<file path="config.mk">
export PLATFORM = asap7
export DESIGN_NAME = fact_host_sequencer
export DESIGN_NICKNAME = d
export VERILOG_FILES = /design/src/rtl/fact_pkg.sv /design/src/rtl/fact_poll_timer.sv /design/src/rtl/fact_host_sequencer.sv
export SDC_FILE = /design/constraint.sdc
export NUM_CORES = 1
export LEC_CHECK = 0
export BUFFER_PORTS_ARGS = -buffer_cell BUFx2_ASAP7_75t_R
export CAP_MARGIN = 0
export CORE_UTILIZATION = 45
export CORNER = TC
export CTS_CLUSTER_SIZE = 16
export DETAILED_ROUTE_END_ITERATION = 7
export PLACE_DENSITY = 0.71
export SYNTH_ARGS = -nofsm -noshare
export SYNTH_HDL_FRONTEND = slang
export SYNTH_SLANG_ARGS = --single-unit
</file>
<file path="constraint.sdc">
# times in ps, capacitances in fF
create_clock -name Clk -period 350 [get_ports Clk]
set_input_delay 35 -clock Clk [delete_from_list [all_inputs] [get_ports Clk]]
set_output_delay 35 -clock Clk [all_outputs]
set_load 0.5 [all_outputs]
</file>
<file path="src/rtl/fact_pkg.sv">
// Shared constants and state encoding for the fact_top host sequencer.
package fact_pkg;

    localparam logic [1:0] FACT_A_N    = 2'd0;
    localparam logic [1:0] FACT_A_GO   = 2'd1;
    localparam logic [1:0] FACT_A_STAT = 2'd2;
    localparam logic [1:0] FACT_A_RES  = 2'd3;

    localparam int FACT_DONE_BIT = 0;
    localparam int FACT_ERR_BIT  = 1;

    typedef enum logic [2:0] {
        IDLE,
        WR_N,
        WR_GO,
        CLR_GO,
        POLL,
        RD_RES,
        RESP
    } fact_state_t;

endpackage

</file>
<file path="src/rtl/fact_poll_timer.sv">
// Saturating poll counter; expired marks the last permitted poll cycle.
module fact_poll_timer #(
    parameter int TIMEOUT = 1024,
    parameter int TW      = 11
) (
    input  logic clk,
    input  logic rst,
    input  logic clr,
    input  logic en,
    output logic expired
);

    localparam logic [TW-1:0] LAST = TW'(TIMEOUT - 1);

    logic [TW-1:0] count;

    // Holds at LAST instead of wrapping so a stuck POLL can never re-arm.
    always_ff @(posedge clk) begin
        if (rst || clr)
            count <= '0;
        else if (en && count != LAST)
            count <= count + 1'b1;
    end

    assign expired = (count == LAST);

endmodule

</file>
<file path="src/rtl/fact_host_sequencer.sv">
// Runs one factorial job on fact_top: write n, pulse go, poll status, read result, respond.
module fact_host_sequencer
    import fact_pkg::*;
#(
    parameter int TIMEOUT = 1024,
    parameter int TW      = 11
) (
    input  logic        Clk,
    input  logic        Rst,
    input  logic        req_valid,
    output logic        req_ready,
    input  logic [3:0]  req_n,
    output logic        rsp_valid,
    input  logic        rsp_ready,
    output logic [31:0] rsp_result,
    output logic        rsp_err,
    output logic        rsp_timeout,
    output logic [1:0]  fa_A,
    output logic        fa_WE,
    output logic [3:0]  fa_WD,
    input  logic [31:0] fa_RD
);

    fact_state_t state, state_n;
    logic [3:0]  n_q, n_n;
    logic [31:0] result_n;
    logic        err_n, to_n, valid_n;
    logic [1:0]  a_n;
    logic        we_n;
    logic [3:0]  wd_n;
    logic        expired;

    fact_poll_timer #(.TIMEOUT(TIMEOUT), .TW(TW)) u_timer (
        .clk     (Clk),
        .rst     (Rst),
        .clr     (state == CLR_GO),
        .en      (state == POLL),
        .expired (expired)
    );

    assign req_ready = (state == IDLE);

    always_ff @(posedge Clk) begin
        if (Rst) begin
            state       <= IDLE;
            n_q         <= '0;
            rsp_valid   <= 1'b0;
            rsp_result  <= '0;
            rsp_err     <= 1'b0;
            rsp_timeout <= 1'b0;
            fa_A        <= FACT_A_N;
            fa_WE       <= 1'b0;
            fa_WD       <= '0;
        end else begin
            state       <= state_n;
            n_q         <= n_n;
            rsp_valid   <= valid_n;
            rsp_result  <= result_n;
            rsp_err     <= err_n;
            rsp_timeout <= to_n;
            fa_A        <= a_n;
            fa_WE       <= we_n;
            fa_WD       <= wd_n;
        end
    end

    always_comb begin
        state_n  = state;
        n_n      = n_q;
        result_n = rsp_result;
        err_n    = rsp_err;
        to_n     = rsp_timeout;
        case (state)
            IDLE: if (req_valid) begin
                n_n      = req_n;
                result_n = '0;
                err_n    = 1'b0;
                to_n     = 1'b0;
                state_n  = WR_N;
            end
            WR_N:   state_n = WR_GO;
            WR_GO:  state_n = CLR_GO;
            CLR_GO: state_n = POLL;
            POLL: begin
                // err outranks done: a faulted job never exposes its result register
                if (fa_RD[FACT_ERR_BIT]) begin
                    err_n   = 1'b1;
                    state_n = RESP;
                end else if (fa_RD[FACT_DONE_BIT]) begin
                    state_n = RD_RES;
                end else if (expired) begin
                    to_n    = 1'b1;
                    state_n = RESP;
                end
            end
            RD_RES: begin
                result_n = fa_RD;
                state_n  = RESP;
            end
            RESP:    if (rsp_ready) state_n = IDLE;
            default: state_n = IDLE;
        endcase

        // Bus outputs are registered, so they are decoded from the state being entered.
        a_n     = FACT_A_N;
        we_n    = 1'b0;
        wd_n    = '0;
        valid_n = (state_n == RESP);
        case (state_n)
            WR_N: begin
                we_n = 1'b1;
                wd_n = n_n;
            end
            WR_GO: begin
                a_n  = FACT_A_GO;
                we_n = 1'b1;
                wd_n = 4'h1;
            end
            CLR_GO: begin
                a_n  = FACT_A_GO;
                we_n = 1'b1;
            end
            POLL:    a_n = FACT_A_STAT;
            RD_RES:  a_n = FACT_A_RES;
            default: ;
        endcase
    end

endmodule

</file>
### Yosys cells after proc, flatten, opt, wreduce, memory -nomap -nowiden

Index checks and enable logic that the tools add are counted.

| storage, ports and cells | value |
|---|---|
| flip-flop bits (word level) | 60 |
| input bits | 40 |
| output and inout port bits | 43 |

| cells by class | value |
|---|---|
| $add $sub $neg | 1 |
| equal/unequal tests | 19 |
| multiplexer cells | 20 |
| reduce and logical (&&, ||, !) cells | 10 |

Operators with widths:

| operator | number |
|---|---|
| $pmux 32 s2 | 1 |
| $mux 32 | 1 |
| $pmux 3 s7 | 1 |
| $eq 3x3->1 const B | 6 |
| $mux 3 | 5 |
| $eq 3x2->1 const B | 4 |
| $add 11x1->11 const B | 1 |
| $eq 11x10->1 const B | 1 |
| $ne 11x10->1 const B | 1 |
| $ne 2x2->1 const B | 5 |
| $mux 4 | 2 |
| $pmux 4 s2 | 1 |
| $eq 3x1->1 const B | 2 |
| $mux 1 | 6 |
| $pmux 2 s3 | 1 |
| $reduce_and 5->1 | 1 |
| $pmux 1 s2 | 2 |
| $reduce_bool 2->1 | 2 |
| $logic_not 3->1 | 1 |
| $reduce_and 3->1 | 1 |
| $reduce_or 3->1 | 1 |
| $reduce_and 2->1 | 1 |
| $reduce_or 2->1 | 1 |
| $logic_and 1x1->1 | 1 |
| $logic_or 1x1->1 | 1 |

### Longest topological paths before layout

| depth | value |
|---|---|
| depth in word-level cells | 8 |
| mapped depth | 7 |
| mapped depth without buffers | 5 |

### Cells and area by module

From an unflattened synthesis, not the netlist that was laid out.

| unflattened totals | value |
|---|---|
| cell total of the unflattened synthesis | 232 |
| area, all modules | 32.805 sq um |

Modules (own cells, without submodules):

| module | instances | cells an instance | area an instance (sq um) | sequential area each (sq um) |
|---|---|---|---|---|
| fact_host_sequencer | 1 | 173 | 24.873 | 13.122 |
| fact_poll_timer | 1 | 59 | 7.932 | 3.208 |

### Least setup slack after synthesis

OpenSTA, ideal clock, no wires.

| timing path | value |
|---|---|
| kind | reg-to-reg |
| start | reg u_timer.count[0] |
| end | reg u_timer.count[6] |
| library setup time | 17.4 ps |
| data arrival time | 254.5 ps |
| data required time | 332.6 ps |
| path slack | 78.1 ps |
| cell stages (with the launch flop) | 6 |
| buffers on the path | 0 |
| path through | DFFHQNx1 > OR4x1 > OR3x2 > OR4x2 > XOR2x2 > AND2x2 |

| between the ends | value |
|---|---|
| word-level cells in the longest chain between the ends | 2 |

Ends and longest elaborated chain:

| what | RTL line | RTL |
|---|---|---|
| from (decl) | fact_poll_timer.sv:15 | `logic [TW-1:0] count;` |
| from (signal assigned) | fact_poll_timer.sv:22 | `count <= count + 1'b1;` |
| parallel branches: the longest is 2 deep, another holds $add 11x1->11 | n/a |  |

Parallel ways; which one is timed is not known.
A chain may end at the register's enable or synchronous reset.

### Worst setup path after layout

Ends and elaborated chain as after synthesis.

==> insert_results.sql <==
INSERT INTO impl_metrics (metric_group, metric, value, unit) VALUES
('routing', 'routed-wl-m4', '59', 'um'),
('sta', 'timing.fmax', '3.51', 'GHz'),
('power_and_ir_drop', 'ir_worst_vdd', '0.00227', 'V'),
('sta', 'fin_worst_skew', '6.59', 'ps'),
('global_routing', 'global_route.overflow_total', '0', ''),
('sta', 'maxSlewHeadroom', '56.4', '%'),
('sta', 'setup_violations', '0', ''),
('clocking', 'cts.repair.resized', '0', ''),
('global_routing', 'gr-usage-m4', '2.66', '%'),
('worst_setup_path', 'critical_path_required_time', '399', 'ps'),
('sta', 'final_period_minus_worst_setup_slack', '285', 'ps'),
('routing', 'route.detailed.wl_per_inst', '1.49', 'um'),
('clocking', 'clkLatencyLatePin', '59', 'ps'),
('run_status', 'outcome', 'completed', ''),
('floorplan', 'row_count', '33', ''),
('routing', 'finalWirelength', '709', 'um'),
('clocking', 'cts.reportedPaths.clkPinSlew', '50', 'ps'),
('clocking', 'cts_hold_repair.buffers', '37', ''),
('worst_setup_path', 'timing.critical_path.buf_inv', '0', ''),
('worst_setup_path', 'worst_path_largest_cell_delay', '74', 'ps'),
('power_and_ir_drop', 'cellPowerDensity', '7400', 'nW/um^2'),
('global_routing', 'grtUsageTotal', '7.39', '%'),
('synthesis', 'synth_area_leaders', 'DFFHQNx1 (44%), AOI21x1 (11%), NAND2x1 (8.5%), OR3x1 (8.3%), INVx1 (6.2%)', ''),
('routing', 'ant_nets', '0', ''),
('worst_hold_path', 'min-delay-path-class', 'primary input to flip-flop', ''),
('worst_setup_path', 'critical_path_source_type', 'flip-flop', ''),
('power_and_ir_drop', 'total_power', '0.000352', 'W'),
('clocking', 'tritoncts.num_buffers', '5', ''),
('global_routing', 'grt_use_m3', '14.2', '%'),
('finish', 'finish.utilization', '59.2', '%'),
('floorplan', 'die_h', '11.1', 'um'),
('global_routing', 'global_route.usage.m2', '16.3', '%'),
('clocking', 'tritoncts_num_sinks', '56', ''),
('routing', 'firstDrtPassIters', '2', ''),
('worst_setup_path', 'cell_with_the_largest_stage_delay_on_the_worst_path', 'DFFHQNx1', ''),
('routing', 'detail_route_m3_wl', '324', 'um'),
('clocking', 'cts_setup_buffers', '0', ''),
('worst_setup_path', 'crit_chain', 'OR4x1, OR3x2, OR4x2, XOR2x2, AND2x2', ''),
('placed_design', 'gp_congestion', '0.518', ''),
('sta', 'timing.final.hold_violations', '0', ''),
('worst_setup_path', 'worstReg2RegStart', 'u_timer.count[0]', ''),
('synthesis', 'yosysUniqueCellTypes', '27', ''),
('sta', 'timing_worst_slew_pin_value', '140', 'ps'),
('worst_setup_path', 'r2r_end', 'u_timer.count[6]', ''),
('job', 'cap_viol_max_count', '0', ''),
('routing', 'route.detailed.vias_per_inst', '5.86', ''),
('routing', 'detail_route.drc_violations', '0', ''),
('sta', 'rsz0062_at_grt', 'no', ''),
('synthesis', 'synth_area_leader_cell', 'DFFHQNx1', ''),
('finish', 'diodes', '0', ''),
('global_routing', 'vias_in_the_first_global_route', '2780', ''),
('floorplan', 'fp.dieArea', '122', 'um^2'),
('worst_setup_path', 'worst_path_dominant_cell_family', 'simple AND/OR/NAND/NOR gates', ''),
('synthesis', 'yosys_warnings', '1', ''),
('worst_setup_path', 'r2r_setup_slack', '65', 'ps'),
('clocking', 'h_tree_lvl_count', '2', ''),
('synthesis', 'synth.ff_latch_count', '56', ''),
('finish', 'layout-area-overhead-vs-synth', '28.8', '%'),
('worst_setup_path', 'r2r_cells', '5', ''),
('sta', 'period_share', '81.4', '%'),
('synthesis', 'area_share_of_the_leading_cell_type_in_the_synthesized_netlist', '44.2', '%'),
('floorplan', 'floorplan.initialDensity', '46.0', '%'),
('synthesis', 'syn_avg_cell_area', '0.124', 'um^2'),
('synthesis', 'syn_inst', '297', ''),
('worst_hold_path', 'min_delay_worst_endpoint', 'fa_WD[0]', ''),
('sta', 'maxSlewViolCount', '0', ''),
('sta', 'setup_tns', '0', 'ps'),
('floorplan', 'floorplan.io_pins', '83', ''),
('synthesis', 'synth_fp_nets', '337', ''),
('finish', 'post_route_cells_drive_above_1_share', '39.3', '%'),
('clocking', 'tritoncts', 'built', '');
==> worst max path at each step <==
stage          slack [ps]  depth (start not counted)             start                to
2_1_floorplan          78                          5  u_timer.count[0]  u_timer.count[6]
3_3_place_gp           73                          5  u_timer.count[0]  u_timer.count[6]
3_5_place_dp           70                          5  u_timer.count[0]  u_timer.count[6]
4_1_cts                66                          5  u_timer.count[0]  u_timer.count[6]
5_1_grt                51                          5          state[2]    rsp_result[31]
6_report               65                          5  u_timer.count[0]  u_timer.count[6]
==> worst register-to-register path, stage delays in order (launching register included) <==
cell and delay (ps):
DFFHQNx1 74, OR4x1 50, OR3x2 46, OR4x2 51
XOR2x2 35, AND2x2 19
==> layout by cell type, fill, tap and decap left out, drive strengths merged <==
master / n
OA211: 5
AO21: 4
AOI21: 35
OAI22: 1
OR5: 1
INV: 52
OA21: 3
XOR2: 2
OAI21: 3
OR4: 7
AND2: 10
AND3: 11
OR2: 5
OR3: 36
NOR2: 5
NOR3: 1
AND4: 3
AOI211: 1
BUF: 131
DFFHQN: 56
XNOR2: 2
NAND2: 36
==> cell type report <==
type | instances | area [um^2]
Clock buffer | 8 | 0.991
Fill cell | 429 | 32.8
Inverter | 52 | 2.27
Multi-Input combinational cell | 171 | 17.0
Sequential cell | 56 | 16.3
Tap cell | 66 | 1.92
Timing Repair Buffer | 123 | 9.05
==> routing by layer <==
| layer | up-vias | part of all wire, % |
|---|---|---|
| M7 | - | 0 |
| M6 | 0 | 0 |
| M5 | 0 | 6.5 |
| M4 | 52 | 8.3 |
| M3 | 142 | 46 |
| M2 | 1419 | 39 |
| M1 | 1174 | - |
==> per-stage QoR <==
stage	instance area, um^2	hold slack [ps]
detailed placement	43.8	54.0
CTS	47.4	1.38
global route	47.6	1.98
floorplan	36.9	37.6
finish	47.6	5.01
global placement	43.8	53.2
==> power breakdown <==
| part | internal [W] | leakage [nW] | switching (W) |
|---|---|---|---|
| logic | 0.0000228 | 30.7 | 0.0000244 |
| clock network | 0.0000509 | 1.26 | 0.0000582 |
| registers | 0.000193 | 12.3 | 0.00000300 |
| total | 0.000267 | 44.3 | 0.0000856 |
==> cell usage after synthesis <==
cell type	instances
AND2x2	10
AND3x1	11
AND4x1	3
AO21x1	3
AO21x2	1
AOI211x1	1
AOI21x1	35
BUFx2	17
BUFx3	1
DFFHQNx1	56
INVx1	52
NAND2x1	36
NOR2x1	5
NOR3x1	1
OA211x2	5
OA21x2	3
OAI21x1	3
OAI22x1	1
OR2x2	4
OR2x4	1
OR3x1	35
OR3x2	1
OR4x1	6
OR4x2	1
OR5x1	1
XNOR2x2	2
XOR2x2	2
==> flip-flops by register name, indices dropped and copies added, names as in the netlist <==
register,count
u_timer.count,11
fa_WE,1
rsp_timeout,1
rsp_err,1
rsp_result,32
fa_A,2
rsp_valid,1
state,3
fa_WD,4
==> cells by family after synthesis <==
group	after synthesis	synth area share, %
and+or+nand+nor	115	28.1
buffers and inverters	70	9.75
DFF	56	44.2
AOI/OAI and AO/OA	52	16.3
xor gates and xnor gates	4	1.74
(Power assumes the default switching activity.)
